==> config.mk <==
export PLATFORM = asap7
export DESIGN_NAME = multicycle_control_fsm
export DESIGN_NICKNAME = d
export VERILOG_FILES = /design/src/rtl/multicycle_control_fsm.sv
export SDC_FILE = /design/constraint.sdc
export NUM_CORES = 1
export LEC_CHECK = 0
export BUFFER_PORTS_ARGS = -buffer_cell BUFx2_ASAP7_75t_R
export CAP_MARGIN = 20
export CORE_UTILIZATION = 30
export CORNER = WC
export CTS_CLUSTER_DIAMETER = 30
export DETAILED_ROUTE_END_ITERATION = 8
export PLACE_DENSITY_LB_ADDON = 0.3
export SYNTH_ARGS = -nofsm -noshare
export SYNTH_HDL_FRONTEND = slang
export SYNTH_SLANG_ARGS = --single-unit
==> constraint.sdc <==
# times in ps, capacitances in fF
create_clock -name clk -period 420 [get_ports clk]
set_clock_uncertainty 5 [all_clocks]
set_input_delay 84 -clock clk [delete_from_list [all_inputs] [get_ports clk]]
set_output_delay 84 -clock clk [all_outputs]
set_load 3 [all_outputs]
==> src/rtl/multicycle_control_fsm.sv <==
// Multi-cycle RV32I control FSM: sequences fetch/decode/execute/memory/writeback
// and times out stalled memory accesses. Define MCU_PERF_CNT_EN for cycle/instret counters.
module multicycle_control_fsm #(
    parameter int MEM_TIMEOUT = 16,
    parameter int TO_W        = 8
`ifdef MCU_PERF_CNT_EN
    ,
    parameter int CNT_W       = 32
`endif
) (
    input  logic       clk,
    input  logic       rst_n,
    input  logic [6:0] opcode,
    input  logic       mem_ready,
    input  logic       branch_taken,
    output logic       pc_write,
    output logic       ir_write,
    output logic       branch,
    output logic       mem_read,
    output logic       mem_write,
    output logic       iord,
    output logic [1:0] alu_src_a,
    output logic [1:0] alu_src_b,
    output logic [1:0] alu_op,
    output logic [1:0] result_src,
    output logic       reg_write,
    output logic       illegal_instr,
    output logic       mem_error,
    output logic       retired
`ifdef MCU_PERF_CNT_EN
    ,
    output logic [CNT_W-1:0] cycle_cnt,
    output logic [CNT_W-1:0] instret_cnt
`endif
);

    localparam logic [6:0] OP_R     = 7'b0110011;
    localparam logic [6:0] OP_I     = 7'b0010011;
    localparam logic [6:0] OP_LOAD  = 7'b0000011;
    localparam logic [6:0] OP_STORE = 7'b0100011;
    localparam logic [6:0] OP_BR    = 7'b1100011;
    localparam logic [6:0] OP_JAL   = 7'b1101111;
    localparam logic [6:0] OP_LUI   = 7'b0110111;

    typedef enum logic [3:0] {
        S_IDLE, S_FETCH, S_DECODE, S_EXEC_R, S_EXEC_I, S_ALU_WB, S_MEM_ADDR,
        S_MEM_RD, S_MEM_WB, S_MEM_WR, S_BRANCH, S_JAL, S_LUI, S_HALT
    } state_t;

    state_t          state;
    state_t          state_next;
    logic [TO_W-1:0] to_cnt;
    logic            mem_wait;
    logic            to_hit;
    logic            timeout;

    // The branch decision is applied by the datapath, not by this FSM.
    logic unused_branch_taken;
    assign unused_branch_taken = branch_taken;

    assign mem_wait = (state == S_FETCH) || (state == S_MEM_RD) || (state == S_MEM_WR);
    // to_cnt holds completed wait cycles, so the limit is hit on the MEM_TIMEOUT-th wait.
    assign to_hit   = (to_cnt == TO_W'(MEM_TIMEOUT - 1));
    assign timeout  = mem_wait && !mem_ready && to_hit;

    always_ff @(posedge clk or negedge rst_n) begin
        if (!rst_n) begin
            state     <= S_IDLE;
            to_cnt    <= '0;
            mem_error <= 1'b0;
        end else begin
            state <= state_next;
            if (mem_wait && !mem_ready && !timeout)
                to_cnt <= to_cnt + TO_W'(1);
            else
                to_cnt <= '0;
            if (timeout)
                mem_error <= 1'b1;
        end
    end

    always_comb begin
        state_next    = state;
        pc_write      = 1'b0;
        ir_write      = 1'b0;
        branch        = 1'b0;
        mem_read      = 1'b0;
        mem_write     = 1'b0;
        iord          = 1'b0;
        alu_src_a     = 2'b00;
        alu_src_b     = 2'b00;
        alu_op        = 2'b00;
        result_src    = 2'b00;
        reg_write     = 1'b0;
        illegal_instr = 1'b0;
        retired       = 1'b0;
        case (state)
            S_IDLE: state_next = S_FETCH;
            S_FETCH: begin
                mem_read  = 1'b1;
                alu_src_b = 2'b10;
                if (mem_ready) begin
                    ir_write   = 1'b1;
                    pc_write   = 1'b1;
                    state_next = S_DECODE;
                end else if (to_hit) begin
                    state_next = S_HALT;
                end
            end
            S_DECODE: begin
                case (opcode)
                    OP_R:               state_next = S_EXEC_R;
                    OP_I:               state_next = S_EXEC_I;
                    OP_LOAD, OP_STORE:  state_next = S_MEM_ADDR;
                    OP_BR:              state_next = S_BRANCH;
                    OP_JAL:             state_next = S_JAL;
                    OP_LUI:             state_next = S_LUI;
                    default: begin
                        illegal_instr = 1'b1;
                        state_next    = S_FETCH;
                    end
                endcase
            end
            S_EXEC_R: begin
                alu_src_a  = 2'b01;
                alu_op     = 2'b10;
                state_next = S_ALU_WB;
            end
            S_EXEC_I: begin
                alu_src_a  = 2'b01;
                alu_src_b  = 2'b01;
                alu_op     = 2'b11;
                state_next = S_ALU_WB;
            end
            S_ALU_WB: begin
                reg_write  = 1'b1;
                retired    = 1'b1;
                state_next = S_FETCH;
            end
            S_MEM_ADDR: begin
                alu_src_a  = 2'b01;
                alu_src_b  = 2'b01;
                state_next = (opcode == OP_LOAD) ? S_MEM_RD : S_MEM_WR;
            end
            S_MEM_RD: begin
                mem_read = 1'b1;
                iord     = 1'b1;
                if (mem_ready)
                    state_next = S_MEM_WB;
                else if (to_hit)
                    state_next = S_HALT;
            end
            S_MEM_WB: begin
                reg_write  = 1'b1;
                result_src = 2'b01;
                retired    = 1'b1;
                state_next = S_FETCH;
            end
            S_MEM_WR: begin
                mem_write = 1'b1;
                iord      = 1'b1;
                if (mem_ready) begin
                    retired    = 1'b1;
                    state_next = S_FETCH;
                end else if (to_hit) begin
                    state_next = S_HALT;
                end
            end
            S_BRANCH: begin
                branch     = 1'b1;
                alu_src_a  = 2'b01;
                alu_op     = 2'b01;
                retired    = 1'b1;
                state_next = S_FETCH;
            end
            S_JAL: begin
                pc_write   = 1'b1;
                reg_write  = 1'b1;
                result_src = 2'b10;
                retired    = 1'b1;
                state_next = S_FETCH;
            end
            S_LUI: begin
                alu_src_a  = 2'b10;
                alu_src_b  = 2'b01;
                state_next = S_ALU_WB;
            end
            S_HALT:  state_next = S_HALT;
            default: state_next = S_IDLE;
        endcase
    end

`ifdef MCU_PERF_CNT_EN
    always_ff @(posedge clk or negedge rst_n) begin
        if (!rst_n) begin
            cycle_cnt   <= '0;
            instret_cnt <= '0;
        end else begin
            if (state != S_IDLE && state != S_HALT)
                cycle_cnt <= cycle_cnt + CNT_W'(1);
            if (retired)
                instret_cnt <= instret_cnt + CNT_W'(1);
        end
    end
`endif

endmodule

==> asap7_excerpts/config.mk <==
# Some lines of asap7/config.mk
# A value set with ?= is a default, which the design's own settings replace.
export DONT_USE_CELLS          = *x1p*_ASAP7* *xp*_ASAP7*
export DONT_USE_CELLS          += SDF* ICG*
export PLACE_DENSITY ?= 0.60
export MIN_ROUTING_LAYER       ?= M2
export MIN_CLK_ROUTING_LAYER   ?= M4
export MAX_ROUTING_LAYER       ?= M7
==> asap7_excerpts/tech.lef <==
# Some lines of asap7/lef/asap7_tech_1x_201209.lef
LAYER M1
  TYPE ROUTING ;
  DIRECTION VERTICAL ;
  PITCH 0.036 ;
  WIDTH 0.018 ;
END M1
LAYER M2
  TYPE ROUTING ;
  DIRECTION HORIZONTAL ;
  WIDTH 0.018 ;
  PITCH 0.045 0.036 ;
END M2
LAYER M3
  TYPE ROUTING ;
  DIRECTION VERTICAL ;
  PITCH 0.036 ;
  WIDTH 0.018 ;
END M3
LAYER M4
  TYPE ROUTING ;
  DIRECTION HORIZONTAL ;
  PITCH 0.048 ;
  WIDTH 0.024 ;
END M4
LAYER M5
  TYPE ROUTING ;
  DIRECTION VERTICAL ;
  PITCH 0.048 ;
  WIDTH 0.024 ;
END M5
LAYER M6
  TYPE ROUTING ;
  DIRECTION HORIZONTAL ;
  PITCH 0.064 ;
  WIDTH 0.032 ;
END M6
LAYER M7
  TYPE ROUTING ;
  DIRECTION VERTICAL ;
  PITCH 0.064 ;
  WIDTH 0.032 ;
  TYPE ROUTING ;
  DIRECTION VERTICAL ;
END M7
# Some lines of asap7/lef/asap7sc7p5t_28_R_1x_220121a.lef
SITE asap7sc7p5t
  CLASS CORE ;
  SIZE 0.054 BY 0.270 ;
END asap7sc7p5t
==> asap7_excerpts/setRC.tcl <==
# Some lines of asap7/setRC.tcl
# kohm/um and fF/um, for estimates until the routed wires are extracted.
set_layer_rc -layer M2 -resistance 4.62311E-02 -capacitance 1.84542E-01
set_layer_rc -layer M3 -resistance 3.63251E-02 -capacitance 1.53955E-01
set_layer_rc -layer M4 -resistance 2.03083E-02 -capacitance 1.89434E-01
set_layer_rc -layer M5 -resistance 1.93005E-02 -capacitance 1.71593E-01
set_layer_rc -layer M6 -resistance 1.18619E-02 -capacitance 1.76146E-01
set_layer_rc -layer M7 -resistance 1.25311E-02 -capacitance 1.47030E-01
set_wire_rc -signal -resistance 3.23151E-02 -capacitance 1.73323E-01
set_wire_rc -clock -resistance 5.13971E-02 -capacitance 1.44549E-01
==> asap7_excerpts/cells.lib <==
/* An excerpt, not the whole library; the values are those that the flow read. Cells: for some kinds
   of gate, the type with the most total area after synthesis. Some cells of the worst setup path
   after synthesis are included. Some of that path's arcs have their delay table, with only the
   index points near the path's slews and loads. Where several tables fit an arc's edges, the
   slowest sets its delay; tables that set no delay on this path are left out. All files have the
   units and conditions of the first. Other cells, attributes and tables are omitted. */
/* asap7/lib/NLDM/asap7sc7p5t_AO_RVT_SS_nldm_211120.lib.gz */
library (asap7sc7p5t_AO_RVT_SS_nldm_211120) {
  delay_model : table_lookup;
  capacitive_load_unit (1,ff);
  leakage_power_unit : "1pW";
  time_unit : "1ps";
  voltage_unit : "1V";
  nom_temperature : 100;
  nom_voltage : 0.63;
  operating_conditions (PVT_0P63V_100C) {
    process : 1;
    temperature : 100;
    voltage : 0.63;
  }
  lu_table_template (delay_template_7x7_x1) {
    variable_1 : input_net_transition;
    variable_2 : total_output_net_capacitance;
  }
  cell (AO21x1_ASAP7_75t_R) {
    area : 0.08748;
    leakage_power () {
      value : 1595.57;
    }
    pin (Y) {
      direction : output;
      function : "(A1 * A2) + (B)";
      timing () {
        related_pin : "B";
        timing_sense : positive_unate;
        timing_type : combinational;
        when : "(!A1 * A2)";
        cell_rise (delay_template_7x7_x1) {
          index_1 ("20, 40, 80, 160");
          index_2 ("2.88, 5.76");
          values ( \
            "39.3891, 57.9067", \
            "45.143, 63.7159", \
            "53.1996, 71.8767", \
            "64.3441, 82.9674" \
          );
        }
      }
    }
    pin (A1) {
      direction : input;
      capacitance : 0.514506;
    }
    pin (A2) {
      direction : input;
      capacitance : 0.528252;
    }
    pin (B) {
      direction : input;
      capacitance : 0.529141;
    }
  }
}
/* asap7/lib/NLDM/asap7sc7p5t_INVBUF_RVT_SS_nldm_220122.lib.gz */
library (asap7sc7p5t_INVBUF_RVT_SS_nldm_211120) {
  lu_table_template (delay_template_7x7_x1) {
    variable_1 : input_net_transition;
    variable_2 : total_output_net_capacitance;
  }
  cell (BUFx6f_ASAP7_75t_R) {
    area : 0.1458;
    pin (Y) {
      direction : output;
      function : "A";
      timing () {
        related_pin : "A";
        timing_sense : positive_unate;
        timing_type : combinational;
        cell_fall (delay_template_7x7_x1) {
          index_1 ("20, 40, 80");
          index_2 ("2.88, 5.76, 11.52, 23.04");
          values ( \
            "28.8082, 32.1925, 37.8381, 47.8333", \
            "35.6888, 39.0962, 44.7122, 54.6717", \
            "45.8207, 49.4843, 55.4354, 65.6246" \
          );
        }
      }
    }
    pin (A) {
      direction : input;
      capacitance : 1.11924;
    }
  }
  cell (INVx1_ASAP7_75t_R) {
    area : 0.04374;
    pin (Y) {
      direction : output;
      function : "!A";
      timing () {
        related_pin : "A";
        timing_sense : negative_unate;
        timing_type : combinational;
        cell_rise (delay_template_7x7_x1) {
          index_1 ("10, 20");
          index_2 ("1.44, 2.88, 5.76, 11.52");
          values ( \
            "16.4251, 25.6911, 44.1006, 80.8881", \
            "20.0288, 29.3156, 47.7034, 84.4857" \
          );
        }
      }
    }
    pin (A) {
      direction : input;
      capacitance : 0.578766;
    }
  }
}
/* asap7/lib/NLDM/asap7sc7p5t_SEQ_RVT_SS_nldm_220123.lib */
library (asap7sc7p5t_SEQ_RVT_SS_nldm_220123) {
  lu_table_template (delay_template_7x7) {
    variable_1 : input_net_transition;
    variable_2 : total_output_net_capacitance;
  }
  cell (DFFASRHQNx1_ASAP7_75t_R) {
    area : 0.37908;
    leakage_power () {
      value : 4004.39;
    }
    pin (QN) {
      direction : output;
      function : "IQN";
      timing () {
        related_pin : "CLK";
        timing_sense : non_unate;
        timing_type : rising_edge;
        cell_fall (delay_template_7x7) {
          index_1 ("5, 10, 20");
          index_2 ("0.72, 1.44");
          values ( \
            "80.3453, 89.6984", \
            "82.1774, 91.5516", \
            "85.879, 95.2297" \
          );
        }
      }
    }
    pin (CLK) {
      direction : input;
      capacitance : 0.433982;
    }
    pin (D) {
      direction : input;
      capacitance : 0.527811;
    }
    pin (RESETN) {
      direction : input;
      capacitance : 0.704025;
    }
    pin (SETN) {
      direction : input;
      capacitance : 1.02641;
    }
    ff (IQN,IQNN) {
      clear : "!SETN";
      clocked_on : "CLK";
      next_state : "!D";
      preset : "!RESETN";
    }
  }
}
/* asap7/lib/NLDM/asap7sc7p5t_SIMPLE_RVT_SS_nldm_211120.lib.gz */
library (asap7sc7p5t_SIMPLE_RVT_SS_nldm_211120) {
  lu_table_template (delay_template_7x7_x1) {
    variable_1 : input_net_transition;
    variable_2 : total_output_net_capacitance;
  }
  cell (AND2x2_ASAP7_75t_R) {
    area : 0.08748;
    pin (Y) {
      direction : output;
      function : "(A * B)";
      timing () {
        related_pin : "B";
        timing_sense : positive_unate;
        timing_type : combinational;
        cell_rise (delay_template_7x7_x1) {
          index_1 ("20, 40, 80, 160");
          index_2 ("1.44, 2.88");
          values ( \
            "32.8624, 38.5289", \
            "39.1545, 44.7979", \
            "48.3686, 54.1786", \
            "61.0362, 67.081" \
          );
        }
      }
    }
    pin (A) {
      direction : input;
      capacitance : 0.447496;
    }
    pin (B) {
      direction : input;
      capacitance : 0.490388;
    }
  }
  cell (AND3x1_ASAP7_75t_R) {
    area : 0.08748;
    leakage_power () {
      value : 1507.8;
    }
    pin (Y) {
      direction : output;
      function : "(A * B * C)";
      timing () {
        related_pin : "C";
        timing_sense : positive_unate;
        timing_type : combinational;
        cell_rise (delay_template_7x7_x1) {
          index_1 ("20, 40");
          index_2 ("1.44, 2.88, 5.76");
          values ( \
            "43.3285, 53.571, 72.5493", \
            "47.1267, 57.3482, 76.3289" \
          );
        }
      }
    }
    pin (A) {
      direction : input;
      capacitance : 0.548668;
    }
    pin (B) {
      direction : input;
      capacitance : 0.511133;
    }
    pin (C) {
      direction : input;
      capacitance : 0.510343;
    }
  }
  cell (NOR2x1_ASAP7_75t_R) {
    area : 0.08748;
    leakage_power () {
      value : 1352.53;
    }
    pin (Y) {
      direction : output;
      function : "(!A * !B)";
    }
    pin (A) {
      direction : input;
      capacitance : 0.940205;
    }
    pin (B) {
      direction : input;
      capacitance : 0.955654;
    }
  }
  cell (XOR2x2_ASAP7_75t_R) {
    area : 0.16038;
    leakage_power () {
      value : 3291.53;
    }
    pin (Y) {
      direction : output;
      function : "(A * !B) + (!A * B)";
    }
    pin (A) {
      direction : input;
      capacitance : 0.847255;
    }
    pin (B) {
      direction : input;
      capacitance : 0.901156;
    }
  }
}
After elaboration in Yosys (flattened, before gate mapping):

Index checks and enable logic that the tools add are counted.

* bits in registers: 13
* input bits: 11
* output and inout bits: 18
* word-level logic and storage cells: 66

* add/subtract/negate cells: 1
* equality and inequality tests: 21
* mux-type cells: 23
* reduce and logical (&&, ||, !) cells: 18

Operators by type and width (count)
* case mux 4 bit (8 select lines): 1
* equality test 4 bit (second input constant): 6
* case mux 4 bit (6 select lines): 1
* equality test 7 x 6 -> 1 bit (second input constant): 3
* 2-to-1 mux 4 bit: 5
* equality test 4 x 3 -> 1 bit (second input constant): 4
* equality test 7 bit (second input constant): 2
* case mux 2 bit (2 select lines): 3
* 2-to-1 mux 1 bit: 9
* OR reduction 3 bit: 3
* adder 8 x 1 -> 8 bit (second input constant): 1
* equality test 4 x 2 -> 1 bit (second input constant): 2
* equality test 8 x 4 -> 1 bit (second input constant): 1
* 2-to-1 mux 8 bit: 1
* OR reduction 4 bit: 2
* equality test 7 x 2 -> 1 bit (second input constant): 1
* equality test 7 x 5 -> 1 bit (second input constant): 1
* OR reduction 7 bit: 1
* case mux 2 bit (3 select lines): 1
* OR reduction 2 bit: 3
* OR reduction 5 bit: 1
* equality test 4 x 1 -> 1 bit (second input constant): 1
* zero test 4 bit: 1
* case mux 1 bit (2 select lines): 2
* 3 further kinds: 7

Depth between registers and ports, before layout:

* depth after elaboration: 8
* gate-level depth with buffers: 6
* mapped depth without buffers: 4

Worst setup path after synthesis:

OpenSTA, ideal clock, no wires.

* path kind: register to output
* start: reg state[1]
* end: out alu_op[0]
* arrival time: 316.1 ps
* required time: 331.0 ps
* path slack: 14.9 ps
* stages on the path, launching flop included: 6
* path buffers: 1
* cells stage by stage: DFFASRHQNx1 -> BUFx6f -> INVx1 -> AND2x2 -> AND3x1 -> AO21x1

* cells in the longest elaborated chain, start to end: 2
* elaborated cells on any way between the ends: 4
* those cells by class: 3 x eq/ne; 1 x mux

RTL lines
* from (decl): line 50 `state_t state;`
* from (signal assigned): line 72 `state <= state_next;`
* equality test 4 bit, or another cell as far along: line 97 `case (state)`
* case mux 2 bit (3 select lines) *: line 97
* to (decl): line 24 `output logic [1:0] alu_op,`

Mark *: on every way between the ends. The rest lies on a longest branch, timed or not.

Worst setup path in the final report:

* start: reg state[1]
* end: out alu_op[1]

Same word-level chain as after synthesis.

Cells and area after synthesis, for the excerpt's cell types:

Cells by type
* DFFASRHQNx1: count 13, total area 4.928 um^2
* AND3x1: count 20, total area 1.750 um^2
* AND2x2: count 10, total area 0.875 um^2
* AO21x1: count 10, total area 0.875 um^2
* XOR2x2: count 4, total area 0.642 um^2
* NOR2x1: count 7, total area 0.612 um^2
* INVx1: count 9, total area 0.394 um^2
* BUFx6f: count 2, total area 0.292 um^2
* other types (23): count 56, total area 5.963 um^2
* all cells: count 131, total area 16.330 um^2

Worst setup path after synthesis, arc by arc:

OpenSTA, ideal clock, no wires.

* path kind: register to output
* clock arrival at the launching flip-flop: 0.0 ps

Arc by arc
* DFFASRHQNx1: timing arc CLK -> QN, edge in and out rise -> fall, input slew 0.0 ps, fanout 1, output load 1.12 fF, cell delay 83.7 ps, arrival at the output 83.7 ps
* BUFx6f: timing arc A -> Y, edge in and out fall -> fall, input slew 40.5 ps, fanout 10, output load 6.36 fF, cell delay 39.8 ps, arrival at the output 123.5 ps
* INVx1: timing arc A -> Y, edge in and out fall -> rise, input slew 18.6 ps, fanout 7, output load 4.20 fF, cell delay 37.3 ps, arrival at the output 160.7 ps
* AND2x2: timing arc B -> Y, edge in and out rise -> rise, input slew 63.4 ps, fanout 4, output load 2.07 fF, cell delay 47.1 ps, arrival at the output 207.8 ps
* AND3x1: timing arc C -> Y, edge in and out rise -> rise, input slew 24.2 ps, fanout 2, output load 3.53 fF, cell delay 58.6 ps, arrival at the output 266.4 ps
* AO21x1: timing arc B -> Y, edge in and out rise -> rise, input slew 58.8 ps, fanout 1, output load 3.00 fF, cell delay 49.7 ps, arrival at the output 316.1 ps

* arrival time: 316.1 ps
* required time: 331.0 ps
* path slack: 14.9 ps

==> results.yml <==
clocking:
  cts_max_level: 1
  numCtsBuffers: 3
  cts_buffer_depth: 2
  root_buffer: "BUFx2"
  worstSkewPairLatency_ps: 60
  postCtsHoldBufs: 0
  clock_sinks: 13
  cts.clk_slew.worst_paths_ps: 35
  cts_tree: "built"
detailed_routing:
  avgRoutedWirePerCell_um: 1.407
  m2_length_um: 135
  wl_m3_um: 179
  num_vias: 1430
  drcViolationCount: 0
  drt_pass1_iterations: 2
  routed_via_density: 5.766
  antenna_left: 0
  routed_wirelength_um: 349
  wl_m4_um: 20
  drt_iter0_drc: 36
grt:
  grt_pass1_wl_um: 576
  grt_max_degree: 18
  grt-ovfl-total: 0
  grt_pass1_vias: 1346
  grt_use_total_pct: 4.927
floorplanning:
  io_pins: 29
  dieArea_um2: 87.93
  core-area_um2: 53.54
  die_w_um: 9.377
  num_rows: 27
  die_h_um: 9.377
  start_util_pct: 30.50
setup_path:
  critPathMostFrequentCell: "BUFx6f"
  critical_path.max_stage_delay_ps: 116
  critPathCaptureType: "output port"
  crit_chain: "BUFx3, BUFx6f, AND3x1, AO21x1, AND2x2, BUFx6f"
  cp.depth: 6
  setup.worst_path.start_class: "flip-flop"
  arrival_ps: 363
  ff2ff_setup_slack_ps: 22
  reg2reg_depth: 6
  slowest_stage: "DFFASRHQNx1"
  path_max_fanout: 3
  path_class: "flip-flop to output port"
  critPathTopFamily: "flip-flops"
  path_buf_inv: 3
  cp.required_ps: 331
place:
  io_buffers: 27
  hpwlAfterDp_um: 271.6
  postPlaceCellArea_um2: 20.76
  gp_routability_congestion: 0.4912
sta:
  fin_crit_ps: 451.9
  rsz0062_at_grt: "true"
  setup_viol: 11
  max_slew_margin_pct: 72.63
  setup_ws_ps: -31.94
  slew_viol_final: 0
  finalHoldViolCount: 0
  fin_crit_sh_pct: 107.6
  holdWs_ps: 17.78
  max_freq_ghz: 2.213
  worst_pin_slew_ps: 87.59
logic_synthesis:
  synth_cell_types: 31
  synth_flop_cell: "DFFASRHQNx1"
  synth_warnings: 1
  synth_area_um2: 16.33
  synth_area_per_cell_um2: 0.1247
  syn_inst: 131
  async_flop_share_pct: 100.0
  ys_ff_latch: 13
  ys_seq_area_share_pct: 30.18
min_path:
  hold_path_class: "primary input to asynchronous set/reset pin"
layout:
  final_nets: 206
  area_growth_pct: 41.60
  insertedDiodeCount: 0
  drive_above_1_share_pct: 49.48
  mostFrequentLayoutCell: "BUFx2"
  fin_area_um2: 23.12
  final_cell_mix: "32 x BUFx2, 20 x AND3x1, 16 x BUFx3"
power:
  peakVddDrop_mv: 1.336
  powerDensity_nw_per_um2: 8361
  power.leakage_nw: 308.1
status:
  status: "finished, violations left"
  violations: "negative setup slack"
flow_run:
  max_cap_viol_count: 0
cell usage after synthesis, types with 4 or more instances:
master,instances,area [um2]
AND3x1,20,1.750
DFFASRHQNx1,13,4.928
AND2x2,10,0.8748
AO21x1,10,0.8748
INVx1,9,0.3937
AND4x1,7,0.7144
NOR2x1,7,0.6124
NAND2x1,6,0.5249
OR3x1,5,0.4374
BUFx2,4,0.2916
OA21x2,4,0.4082
XOR2x2,4,0.6415
through the flow:
| step | instances | worst slack [ps] | TNS [ps] | total power, mW | util [%] |
|---|---|---|---|---|---|
| 6_report | 248 | -31.94 | -210.4 | 0.1933 | 43.19 |
| 4_1_cts | 244 | -27.91 | -195.8 | 0.1826 | 41.99 |
| 3_3_place_gp | 231 | 13.35 | 0 | 0.1429 | 38.78 |
| 2_1_floorplan | 143 | 14.88 | 0 | 0.1203 | - |
| 5_1_grt | 248 | -39.34 | -318.0 | 0.2004 | 43.19 |
| 3_5_place_dp | 231 | 11.06 | 0 | 0.1434 | 38.78 |
cells by family (layout without fill, tap and decap cells):
kind of cell	count (synthesis)	in the layout	synth area share (%)
DFF	13	13	30.18
AOI/OAI and AO/OA	23	23	14.38
other	1	13	0.2679
buffers and inverters	16	67	6.696
xor gates and xnor gates	7	7	6.875
and+or+nand+nor	71	71	41.61
final timing paths:
kind | startpoint | to
max | state[1]$_DFF_PN0_ | alu_op[1]
min | rst_n | to_cnt[3]$_DFF_PN0_
max reg2reg | state[1]$_DFF_PN0_ | to_cnt[4]$_DFF_PN0_
min reg2reg | mem_error$_DFFE_PN0P_ | mem_error$_DFFE_PN0P_
max in group asynchronous | rst_n | to_cnt[5]$_DFF_PN0_
min in group clk | mem_ready | to_cnt[1]$_DFF_PN0_
where the power goes:
group	total [mW]	switching, mW	internal, mW
clock network	0.0162	0.00868	0.00750
logic	0.147	0.0675	0.0791
registers	0.0303	0.00386	0.0264
metal layers:
layer | track usage (%) | part of all wire (%) | vias to the layer above
M7 | 0 | 0 | -
M6 | 0 | 0 | 0
M5 | 2.109 | 4.0 | 0
M4 | 0.9381 | 5.7 | 18
M3 | 9.877 | 51 | 64
M2 | 10.98 | 39 | 771
M1 | - | - | 577
what timing repair did:
action / CTS / global route
setup buffers: 10 / 3
setup endpoints to repair: 16 / 17
pin swaps: 6 / 2
gates cloned: 0 / 1
gates resized for setup: 29 / 13
sequential cells by signal, indices dropped and copies added, names as in the netlist:
register   flops
to_cnt         8
state          4
mem_error      1
cell type report:
| type | count | area [um2] |
|---|---|---|
| fillers | 284 | 30.41 |
| multi-input cells | 101 | 10.44 |
| flip-flops and latches | 13 | 4.928 |
| repair buffers | 54 | 4.870 |
| well taps | 54 | 1.575 |
| tie cells | 13 | 0.5686 |
| inverters | 9 | 0.4520 |
| clock buffers | 4 | 0.2916 |
Power figures use the tool's default switching activity.
